File: src/rtl/level_pacer.sv
// Speed-to-strobe pacing for every actor plus the frightened-mode timer.
// All state is registered; outputs change only on the rising clock edge.
module level_pacer #(
   parameter int NUM_CH        = 5,
   parameter int SPEED_W       = 8,
   parameter int STEP_DEN      = 200,
   parameter int TICKS_PER_SEC = 60,
   parameter int FLASH_TICKS   = 28
) (
   input  logic                      clk,
   input  logic                      rst_n,
   input  logic                      tick,
   input  logic                      clear_acc,
   input  logic [NUM_CH-1:0]         ch_en,
   input  logic [NUM_CH*SPEED_W-1:0] speed_bus,
   input  logic                      fright_start,
   input  logic [3:0]                fright_time,
   input  logic [2:0]                fright_flashes,
   output logic [NUM_CH-1:0]         move_stb,
   output logic                      fright_active,
   output logic                      fright_white,
   output logic                      fright_done
);

   localparam int ACC_W  = $clog2(2*STEP_DEN+1);
   localparam int SUM_W  = ((ACC_W > SPEED_W) ? ACC_W : SPEED_W) + 1;
   localparam int CNT_W  = $clog2(15*TICKS_PER_SEC+1);
   localparam int FL_W   = $clog2(7*FLASH_TICKS+1);
   localparam int CMP_W  = (CNT_W > FL_W) ? CNT_W : FL_W;
   localparam int HALF   = FLASH_TICKS/2;
   localparam int HALF_W = $clog2(HALF+1);

   localparam logic [SUM_W-1:0]  DEN       = SUM_W'(STEP_DEN);
   localparam logic [HALF_W-1:0] HALF_LOAD = HALF_W'(HALF);

   // ------------------------------------------------------------------
   // Movement accumulators
   // ------------------------------------------------------------------
   logic [ACC_W-1:0]  acc     [NUM_CH];
   logic [ACC_W-1:0]  acc_nxt [NUM_CH];
   logic [SUM_W-1:0]  spd     [NUM_CH];
   logic [SUM_W-1:0]  sum     [NUM_CH];
   logic [NUM_CH-1:0] stb_nxt;

   always_comb begin
      // NOTE: every always_comb output gets a default first so no path can infer a latch.
      stb_nxt = '0;
      for (int c = 0; c < NUM_CH; c++) begin
         spd[c]     = SUM_W'(speed_bus[c*SPEED_W +: SPEED_W]);
         sum[c]     = SUM_W'(acc[c]) + spd[c];
         acc_nxt[c] = acc[c];
         if (clear_acc) begin
            acc_nxt[c] = '0;
         end else if (tick && ch_en[c]) begin
            // Speeds at or above the threshold strobe every tick without touching the phase.
            if (spd[c] >= DEN) begin
               stb_nxt[c] = 1'b1;
            end else if (sum[c] >= DEN) begin
               stb_nxt[c] = 1'b1;
               acc_nxt[c] = ACC_W'(sum[c] - DEN);
            end else begin
               acc_nxt[c] = ACC_W'(sum[c]);
            end
         end
      end
   end

   always_ff @(posedge clk) begin
      if (!rst_n) begin
         // NOTE: the accumulators are a handful of flops, not a RAM, so each one is reset explicitly.
         for (int c = 0; c < NUM_CH; c++) acc[c] <= '0;
         move_stb <= '0;
      end else begin
         // NOTE: state registers use non-blocking assignments so every flop samples pre-edge values.
         for (int c = 0; c < NUM_CH; c++) acc[c] <= acc_nxt[c];
         move_stb <= stb_nxt;
      end
   end

   // ------------------------------------------------------------------
   // Frightened-mode timer
   // ------------------------------------------------------------------
   typedef enum logic [1:0] {IDLE, BLUE, FLASH} fright_state_e;

   fright_state_e     state;
   logic [CMP_W-1:0]  remain;
   logic [CMP_W-1:0]  flash_len;
   logic [HALF_W-1:0] half_cnt;
   logic [CMP_W-1:0]  start_t;
   logic [CMP_W-1:0]  start_f;
   logic [CMP_W-1:0]  remain_dec;
   logic              start_ok;

   assign start_t    = CMP_W'(fright_time) * CMP_W'(TICKS_PER_SEC);
   assign start_f    = CMP_W'(fright_flashes) * CMP_W'(FLASH_TICKS);
   assign remain_dec = remain - CMP_W'(1);
   assign start_ok   = fright_start && (fright_time != 4'd0);

   always_ff @(posedge clk) begin
      if (!rst_n) begin
         state         <= IDLE;
         remain        <= '0;
         flash_len     <= '0;
         half_cnt      <= '0;
         fright_active <= 1'b0;
         fright_white  <= 1'b0;
         fright_done   <= 1'b0;
      end else begin
         fright_done <= 1'b0;
         // A valid start (also a restart) takes priority and swallows a coincident tick.
         if (start_ok) begin
            remain        <= start_t;
            flash_len     <= start_f;
            fright_active <= 1'b1;
            if (start_f >= start_t) begin
               state        <= FLASH;
               fright_white <= 1'b1;
               half_cnt     <= HALF_LOAD;
            end else begin
               state        <= BLUE;
               fright_white <= 1'b0;
            end
         end else if (tick) begin
            case (state)
               BLUE: begin
                  remain <= remain_dec;
                  if (remain_dec == '0) begin
                     state         <= IDLE;
                     fright_active <= 1'b0;
                     fright_white  <= 1'b0;
                     fright_done   <= 1'b1;
                  end else if (remain_dec == flash_len) begin
                     state        <= FLASH;
                     fright_white <= 1'b1;
                     half_cnt     <= HALF_LOAD;
                  end
               end
               FLASH: begin
                  remain <= remain_dec;
                  if (remain_dec == '0) begin
                     state         <= IDLE;
                     fright_active <= 1'b0;
                     fright_white  <= 1'b0;
                     fright_done   <= 1'b1;
                  end else if (half_cnt == HALF_W'(1)) begin
                     fright_white <= ~fright_white;
                     half_cnt     <= HALF_LOAD;
                  end else begin
                     half_cnt <= half_cnt - HALF_W'(1);
                  end
               end
               default: ;
            endcase
         end
      end
   end

endmodule

File: config.mk
export PLATFORM = ihp-sg13g2
export DESIGN_NAME = level_pacer
export DESIGN_NICKNAME = d
export VERILOG_FILES = /design/src/rtl/level_pacer.sv
export SDC_FILE = /design/constraint.sdc
export NUM_CORES = 1
export LEC_CHECK = 0
export BUFFER_PORTS_ARGS = -buffer_cell sg13g2_buf_2
export CAP_MARGIN = 40
export CORE_MARGIN = 17
export CORE_UTILIZATION = 27
export DETAILED_ROUTE_END_ITERATION = 6
export PLACE_DENSITY = 0.54
export SYNTH_ARGS = -nofsm -noshare
export SYNTH_HDL_FRONTEND = slang
export SYNTH_SLANG_ARGS = --single-unit
export TNS_END_PERCENT = 5
File: constraint.sdc
create_clock -name clk -period 2.9 [get_ports clk]
set_input_delay 0.29 -clock clk [delete_from_list [all_inputs] [get_ports clk]]
set_output_delay 0.29 -clock clk [all_outputs]
set_load 0.01 [all_outputs]
==> reports/qor.yml, run 1 <==
sta:
  fin_ws_ns: 0.5518
  hold_violations: 0
  max_freq_ghz: 0.4259
  fin_crit_sh_pct: 80.97
  rsz0062_at_grt: "false"
  post-route-min-period_ns: 2.348
  fin_tns_setup_ns: 0
  setup_viol: 0
  worstMarginPinSlew_ns: 0.4434
  max_slew_margin_pct: 82.32
  drv_fanout: 1
  skew_ns: 0.003791
  slew_violations: 0
yosys:
  synth_comb_area_leader: "simple AND/OR/NAND/NOR gates"
  yosys_most_used_dff: "dfrbpq_1"
  syn-instance-count: 1125
  seq_area_frac_synth_pct: 27.08
  yosysWarnings: 2
  synth-compound-area-share_pct: 16.75
  synth.area.top_cells: "dfrbpq_1 27%, nor2_1 8.1%, nand2_1 6.4%"
  synthSimpleGateAreaFrac_pct: 38.15
  ys_seq_elements: 75
  netlist_area_um2: 13570
  synth_top_area_share_pct: 27.08
  synthXorXnorAreaFrac_pct: 7.811
  synth.area.mux_share_pct: 1.873
  yosysTopAreaCell: "dfrbpq_1"
  yosysUniqueCellTypes: 37
  syn_avg_cell_area_um2: 12.06
min_path:
  hp-class: "input port to flop"
placed_design:
  placed_area_um2: 14200
  place.gp.congestion: 0.4716
  numPortBuffers: 64
  dp_hpwl_um: 21240
  dp_slack_ns: 0.3977
floorplan:
  nWellTaps: 0
  core-area_um2: 49040
  die-area_um2: 66640
  num_io_pins: 65
  start_util_pct: 27.66
  fp.dieW_um: 258.2
  dieHeight_um: 258.2
  row_count: 58
cells_and_area:
  final_nets: 1290
  final_area_um2: 14980
  num_antenna_cells: 0
  final-seq-area_um2: 3674
  areaGrowthSynthToFinish_pct: 10.41
  multi_input_area_um2: 8762
  n_fill_cell: 3411
  drive_above_1_share_pct: 7.524
route:
  antenna_left: 0
  wl_um: 27150
  dr.pass1.iters: 4
  drcViolationCount: 0
  vias: 7452
  drt_iter0_drc: 401
  via_per_inst: 6.029
  wire_per_inst_um: 21.97
worst_setup_path:
  cp.required_ns: 3.08
  crit_path_end_kind: "flop"
  path_max_fanout: 8
  cp.arrival_ns: 2.52
  path_class: "flop to flop"
  start_kind: "flop"
grt:
  antenna_found_initial: 0
  grt_max_degree: 17
  grt_pass1_vias: 7367
  grt_usage_pct: 5.438
  grt_pass1_wl_um: 43550
  overflow: 0
clock_network:
  clock-root-buffer: "buf_8"
  clk_latency_ns: 0.30
  holdBufCountCts: 0
  cts.sinks: 75
  ctsHtreeMaxLevel: 4
  postCtsSetupBuffers: 0
  ctsResizeCount: 0
  clk_path_buf_depth: 2
  cts_buffers: 17
  clkTransAtPathRegs_ns: 0.03
  cts_tree: "done"
run:
  maxCapViolCount: 0
status:
  violations: "max-fanout violations"
  status: "finished with violations"
pwr:
  combPwrFrac_pct: 14.2
  power_switching_uw: 685.6
  powerDensity_nw_per_um2: 209.7
  clockPowerShare_pct: 38.9
  power.internal_uw: 2453
  ir_drop_mv: 4.735
  switching_share_pct: 21.83
  seq_power_share_pct: 46.9
  power_leakage_uw: 2.164
## power by group through the flow
stage	logic, uW	clock network [uW]	registers, uW
floorplan	360	0	1470
global placement	441	0	1490
detailed placement	442	0	1490
CTS	444	1270	1470
global route	503	1310	1480
finish	446	1220	1470
## metrics by stage
stage / instances / hold slack (ns) / total power (uW) / util, %
finish: 1236 / 0.1441 / 3140 / 30.54
global route: 1236 / 0.1062 / 3295 / 30.54
CTS: 1236 / 0.1055 / 3191 / 30.54
detailed placement: 1214 / 0.3035 / 1929 / 28.96
global placement: 1214 / 0.2979 / 1928 / 28.96
floorplan: 1199 / 0.2750 / 1831 / -
## registers in the layout, summed over array words and instances, names as in the netlist
name	flops
acc	45
flash_len	6
fright_active	1
fright_done	1
fright_white	1
half_cnt	4
move_stb	5
remain	10
state	2
## worst max-delay path: stages (launching register included)
cell and delay, ns:
dfrbpq_1 0.22, a22oi_1 0.08, a221oi_1 0.39, mux2_1 0.26, nor4_1 0.21, a21o_1 0.19, nor4_1 0.06, nor4_1 0.15
buf_1 0.19, buf_1 0.13, a21oi_1 0.07, nor3_1 0.11, xnor2_1 0.11, nor2_1 0.04
## routing by layer
| metal | global-route usage [%] | vias to the layer above | wire length, um |
|---|---|---|---|
| Metal5 | 0 | - | 5 |
| Metal4 | 0.01943 | 2 | 554 |
| Metal3 | 9.005 | 101 | 12150 |
| Metal2 | 13.12 | 3318 | 14440 |
| Metal1 | - | 4031 | - |
## synth_stat cells, types with 22 or more instances
cell,number
nor2_1,152
nand2_1,120
a21oi_1,91
dfrbpq_1,75
o21ai_1,74
buf_1,73
nand3_1,59
xnor2_1,53
nor3_1,49
inv_1,43
and2_1,38
nand4_1,28
nand2b_1,25
a22oi_1,24
or2_1,24
buf_2,22
nor2b_1,22
## kinds of logic (layout without fill, tap and decap cells)
logic type / count (synthesis) / count (layout)
DFF: 75 / 75
AOI/OAI and AO/OA: 227 / 227
and+or+nand+nor: 588 / 588
muxes: 14 / 14
xor gates and xnor gates: 73 / 73
other: 1 / 75
buffers and inverters: 147 / 184
## area by class of cell
type,count,area share (%)
Multi-Input combinational cell,902,58.50
Sequential cell,75,24.53
Timing Repair Buffer,118,6.541
Clock buffer,17,5.003
Tie cell,75,3.634
Inverter,44,1.611
Clock inverter,5,0.1817
## path summary, 6_finish.rpt
path | cells past startpoint | endpoint | startpoint | slack [ns]
setup / recovery | 13 | acc[0][23] | acc[0][20] | 0.55
hold / removal | 2 | fright_white | rst_n | 0.14
setup reg to reg | 13 | acc[0][23] | acc[0][20] | 0.55
hold reg to reg | 2 | acc[0][44] | acc[0][44] | 0.31
## placed cells by master, fill, tap and decap left out, drive strengths merged
master,count
nor4,16
a21oi,93
xor2,20
xnor2,53
and4,8
nand4,28
nor2b,22
a21o,20
and3,11
nand2b,25
nand3b,9
nor3,51
a22oi,24
and2,38
dfrbpq,75
o21ai,74
or4,5
tiehi,75
nand3,59
or2,24
a221oi,16
nor2,153
nand2,120
inv,49
buf,135
mux2,14
or3,19
(Power assumes the default switching activity.)
==> inputs of run 2 (changes only) <==
--- a/config.mk
+++ b/config.mk
@@ -10,7 +10,7 @@
 export CORE_MARGIN = 17
 export CORE_UTILIZATION = 27
 export DETAILED_ROUTE_END_ITERATION = 6
-export PLACE_DENSITY = 0.54
+export PLACE_DENSITY = 0.55
 export SYNTH_ARGS = -nofsm -noshare
 export SYNTH_HDL_FRONTEND = slang
 export SYNTH_SLANG_ARGS = --single-unit
==> constraint.sdc (replaced) <==
create_clock -name clk -period 2 [get_ports clk]
set_input_delay 0.2 -clock clk [delete_from_list [all_inputs] [get_ports clk]]
set_output_delay 0.2 -clock clk [all_outputs]
set_load 0.01 [all_outputs]
==> reports/qor.yml, run 2 (synthesis gave the netlist of run 1 again) <==
sta:
  drv_fanout: 1
  fin_crit_sh_pct: 103.4
  hold_violations: 0
  post-route-min-period_ns: 2.068
  max_slew_margin_pct: 86.24
  skew_ns: 0.004389
  fin_tns_setup_ns: -0.1152
  max_freq_ghz: 0.4836
  worstMarginPinSlew_ns: 0.3450
  hold_slack_ns: 0.08651
  slew_violations: 0
  setup_viol: 4
  rsz0062_at_grt: "true"
  fin_ws_ns: -0.06791
cells_and_area:
  final_nets: 1443
  final_cell_mix: "181 x buf_1, 151 x nor2_1, 119 x nand2_1, 89 x buf_2, 85 x a21oi_1"
  areaGrowthSynthToFinish_pct: 19.78
  largest_reg_flops: 45
  reg_top3: "acc x45, remain x10, flash_len x6"
  num_antenna_cells: 0
  top_register: "acc"
  drive_above_1_share_pct: 10.01
  postLayoutCoreUtil_pct: 33.14
  final_common_cell: "buf_1"
  layout.cells.non_filler: 1389
status:
  violations: "max-fanout violations, negative setup slack"
  status: "finished with violations"
clock_network:
  ctsHtreeMaxLevel: 4
  clock-root-buffer: "buf_8"
  holdBufCountCts: 0
  clk_path_buf_depth: 2
  clk_latency_ns: 0.30
  cts_buffers: 17
  cts.sinks: 75
  cts_tree: "done"
  clkTransAtPathRegs_ns: 0.03
route:
  wl_um: 29230
  wire_per_inst_um: 21.05
  drt_iter0_drc: 401
  antenna_left: 0
  vias: 8021
  dr.pass1.iters: 5
  via_per_inst: 5.775
  drcViolationCount: 0
worst_setup_path:
  max_stage_delay_ns: 0.19
  path_class: "flop to flop"
  crit_family: "buffers and inverters"
  path_max_fanout: 4
  worst_path_max_delay_cell: "dfrbpq_2"
  worstPathCellList: "a22oi_1 -> buf_1 -> buf_1 -> buf_1 -> buf_1 -> buf_1 -> buf_1 -> buf_1 -> buf_1 -> buf_1 -> buf_1 -> buf_1 -> buf_1 -> buf_1 -> buf_1 -> buf_1 -> buf_1 -> buf_1 -> buf_1 -> nor2_1 -> xnor2_1 -> nor2_1 -> xnor2_1 -> nor2_1"
  cp.arrival_ns: 2.25
  crit_path_end_kind: "flop"
  cp.required_ns: 2.18
  start_kind: "flop"
  critPathMostFrequentCell: "buf_1"
  crit_buf_inv: 18
floorplan:
  fp.dieW_um: 258.2
  start_util_pct: 27.66
  core-area_um2: 49040
  die-area_um2: 66640
  num_io_pins: 65
  row_count: 58
  nWellTaps: 0
  dieHeight_um: 258.2
placed_design:
  dp_slack_ns: -0.1646
  dp_hpwl_um: 22540
  placed_cells: 1333
  numPortBuffers: 64
  place.gp.congestion: 0.4767
min_path:
  hp-class: "input port to flop"
grt:
  grt_pass1_vias: 7825
  overflow: 0
  grt_usage_pct: 5.747
  grt_pass1_wl_um: 46650
  antenna_found_initial: 0
  grt_max_degree: 17
run:
  maxCapViolCount: 0
pwr:
  powerDensity_nw_per_um2: 285.4
  power_leakage_uw: 2.097
  ir_drop_mv: 4.213
==> run 2: changes by cell type in the layout (fill, tap and decap cells not counted), sizes merged <==
cell | before | now
buf | 135 | 288
==> run 2: final timing paths <==
path | slack [ns] | from | endpoint | cells past startpoint
max | -0.07 | acc[0][28] | acc[0][29] | 24
min | 0.09 | ch_en[2] | move_stb[2] | 2
max reg2reg | -0.07 | acc[0][28] | acc[0][29] | 24
min reg2reg | 0.31 | flash_len[5] | flash_len[5] | 2
==> run 2: repair_timing <==
action | CTS | global route
pin swaps | 14 | 15
setup endpoints to repair | 12 | 27
gates resized for setup | 10 | 13
setup buffers | 10 | 25
==> run 2: final cells by class <==
cell class | instances | area, um^2
Fill cell | 3356 | 32790
Multi-Input combinational cell | 902 | 8869
Sequential cell | 75 | 3683
Timing Repair Buffer | 271 | 2136
Clock buffer | 17 | 749.3
Tie cell | 75 | 544.3
Inverter | 44 | 241.3
Clock inverter | 5 | 27.22
==> run 2: stage by stage <==
stage	area, um^2	power [uW]
5_1_grt	16250	4862
2_1_floorplan	14100	2656
6_report	16250	4637
3_3_place_gp	15100	2846
3_5_place_dp	15100	2854
4_1_cts	16000	4684
==> run 2: per-layer routing <==
metal | track usage, % | part of all wire (%) | wire [um] | vias to the layer above
Metal4 | 0.02591 | 2.4 | 705 | 4
Metal2 | 14.42 | 55 | 16140 | 3526
Metal1 | - | - | - | 4335
Metal3 | 9.077 | 42 | 12380 | 156
Metal5 | 0 | 0.034 | 10 | -
==> run 2: power by group <==
group	switching [uW]	internal [uW]
Sequential	35.9	2100
Combinational	425	301
Clock	570	1200
==> inputs of run 3 (changes only) <==
--- a/config.mk
+++ b/config.mk
@@ -7,10 +7,12 @@
 export LEC_CHECK = 0
 export BUFFER_PORTS_ARGS = -buffer_cell sg13g2_buf_2
 export CAP_MARGIN = 40
+export CELL_PAD_IN_SITES_DETAIL_PLACEMENT = 1
+export CELL_PAD_IN_SITES_GLOBAL_PLACEMENT = 1
 export CORE_MARGIN = 17
 export CORE_UTILIZATION = 27
 export DETAILED_ROUTE_END_ITERATION = 6
-export PLACE_DENSITY = 0.55
+export PLACE_DENSITY = 0.65
 export SYNTH_ARGS = -nofsm -noshare
 export SYNTH_HDL_FRONTEND = slang
 export SYNTH_SLANG_ARGS = --single-unit
==> reports/qor.yml, run 3 (synthesis gave the netlist of run 1 again) <==
placed_design:
  numPortBuffers: 64
  placed_cells: 1359
  place.gp.congestion: 0.4700
  dp_slack_ns: -0.2006
  dp_hpwl_um: 25960
clock_network:
  clk_latency_ns: 0.30
  cts.sinks: 75
  cts_buffers: 17
  clk_path_buf_depth: 2
  cts_tree: "done"
  clock-root-buffer: "buf_8"
  clkTransAtPathRegs_ns: 0.03
  holdBufCountCts: 0
  ctsHtreeMaxLevel: 4
grt:
  grt_usage_pct: 6.353
  grt_max_degree: 17
  overflow: 0
  grt_pass1_wl_um: 51410
  metal4_usage_pct: 0
  grt_pass1_vias: 8403
  grtUsagemetal3_pct: 9.917
  antenna_found_initial: 0
  grtUsagemetal2_pct: 16.12
  grt_busiest_layer: "Metal2"
floorplan:
  nWellTaps: 0
  fp.dieW_um: 258.2
  core-area_um2: 49040
  start_util_pct: 27.66
  die-area_um2: 66640
  num_io_pins: 65
  row_count: 58
  dieHeight_um: 258.2
worst_setup_path:
  cp.arrival_ns: 2.22
  crit_path_end_kind: "flop"
  worst_path_max_delay_cell: "dfrbpq_1"
  worstPathCellList: "a22oi_1 -> o21ai_1 -> buf_2 -> buf_1 -> a22oi_1 -> nor3_1 -> o21ai_1 -> a22oi_1 -> a221oi_1 -> buf_2 -> buf_1 -> o21ai_1 -> nand4_1 -> or3_1 -> a21oi_1"
  start_kind: "flop"
  cp.required_ns: 2.17
  path_class: "flop to flop"
  path_max_fanout: 5
  max_stage_delay_ns: 0.20
cells_and_area:
  drive_above_1_share_pct: 10.89
  areaGrowthSynthToFinish_pct: 20.52
  reg_top3: "acc x45, remain x10, flash_len x6"
  final_nets: 1450
  final_common_cell: "buf_1"
  n_fill_cell: 3831
  num_antenna_cells: 0
  top_register: "acc"
  largest_reg_flops: 45
  final_cell_mix: "183 x buf_1, 148 x nor2_1, 117 x nand2_1, 95 x buf_2, 84 x a21oi_1"
  layout.cells.non_filler: 1396
pwr:
  power_switching_uw: 1039
  switching_share_pct: 22.31
  power_leakage_uw: 1.958
  combPwrFrac_pct: 16.3
  powerDensity_nw_per_um2: 284.7
  seq_power_share_pct: 45.8
  power_uw: 4654
  ir_drop_mv: 5.833
  power.internal_uw: 3614
  clockPowerShare_pct: 37.9
sta:
  slew_violations: 0
  drv_fanout: 1
  post-route-min-period_ns: 2.055
  fin_crit_sh_pct: 102.8
  hold_violations: 0
  setup_viol: 6
  max_freq_ghz: 0.4866
  skew_ns: 0.005286
  fin_ws_ns: -0.05515
  worstMarginPinSlew_ns: 0.3419
  max_slew_margin_pct: 86.36
  hold_slack_ns: 0.07879
  rsz0062_at_grt: "true"
route:
  wl_um: 32370
  vias: 8065
  antenna_left: 0
  wire_per_inst_um: 23.19
  via_per_inst: 5.777
  drt_iter0_drc: 369
  drcViolationCount: 0
  dr.pass1.iters: 5
run:
  maxCapViolCount: 0
status:
  violations: "max-fanout violations, negative setup slack"
  status: "finished with violations"
min_path:
  hp-class: "input port to flop"
run 3: cell types whose count changed in the layout (fill, tap and decap cells not counted), moves of 2 or more:
cell      delta
buf_2        +6
buf_1        +2
nor4_1       -2
nor2_1       -3
a21o_1       -2
nand2_2      +2
nand2_1      -2
dfrbpq_1     +2
a21o_2       +2
dfrbpq_2     -2
nor4_2       +2
nor2_2       +3
run 3: stage by stage:
step	setup TNS [ns]	util, %	area, um^2
2_1_floorplan	0	-	14100
3_3_place_gp	-0.6139	31.16	15280
3_5_place_dp	-1.922	31.16	15280
4_1_cts	-0.2494	32.94	16160
5_1_grt	-2.779	33.34	16350
6_report	-0.1923	33.34	16350
run 3: repair_timing:
item                       CTS  global route
setup endpoints to repair   17            28
resized for setup           10            28
pin swaps                   16            25
setup buffers                5            10
run 3: routing by layer:
metal / vias to the layer above / routed length [um]
Metal5: - / 4
Metal4: 2 / 553
Metal3: 103 / 13730
Metal2: 3608 / 18090
Metal1: 4352 / -
run 3: final cells by class:
| type | instances | area (um^2) | share of cell area, % |
|---|---|---|---|
| clock buffer | 17 | 749.3 | 4.583 |
| clock inverter | 5 | 27.22 | 0.1665 |
| inverter | 44 | 241.3 | 1.476 |
| multi-input combinational | 902 | 8918 | 54.54 |
| sequential | 75 | 3680 | 22.51 |
| tie | 75 | 544.3 | 3.329 |
| timing repair buffer | 278 | 2190 | 13.39 |
run 3: final timing paths:
kind / start / cells after the start / to / slack (ns)
worst min-delay path: ch_en[3] / 2 / move_stb[3] / 0.08
worst min register to register: flash_len[4] / 2 / flash_len[4] / 0.30
worst max register to register: acc[0][1] / 15 / acc[0][4] / -0.06
worst max-delay path: acc[0][1] / 15 / acc[0][4] / -0.06
run 3: power by group through the flow:
stage	Sequential, uW	Clock, uW	Combinational (uW)
floorplan	2130	0	522
global placement	2150	0	715
detailed placement	2150	0	736
CTS	2130	1820	747
global route	2140	1880	850
finish	2130	1760	759
run 3: critical path: cells and delay by family (launching register included):
kind | cells | cell delay, ns
AO/OA/AOI/OAI | 8 | 0.86
AND/OR/NAND/NOR | 3 | 0.46
buffers and inverters | 4 | 0.41
flip-flops | 1 | 0.20
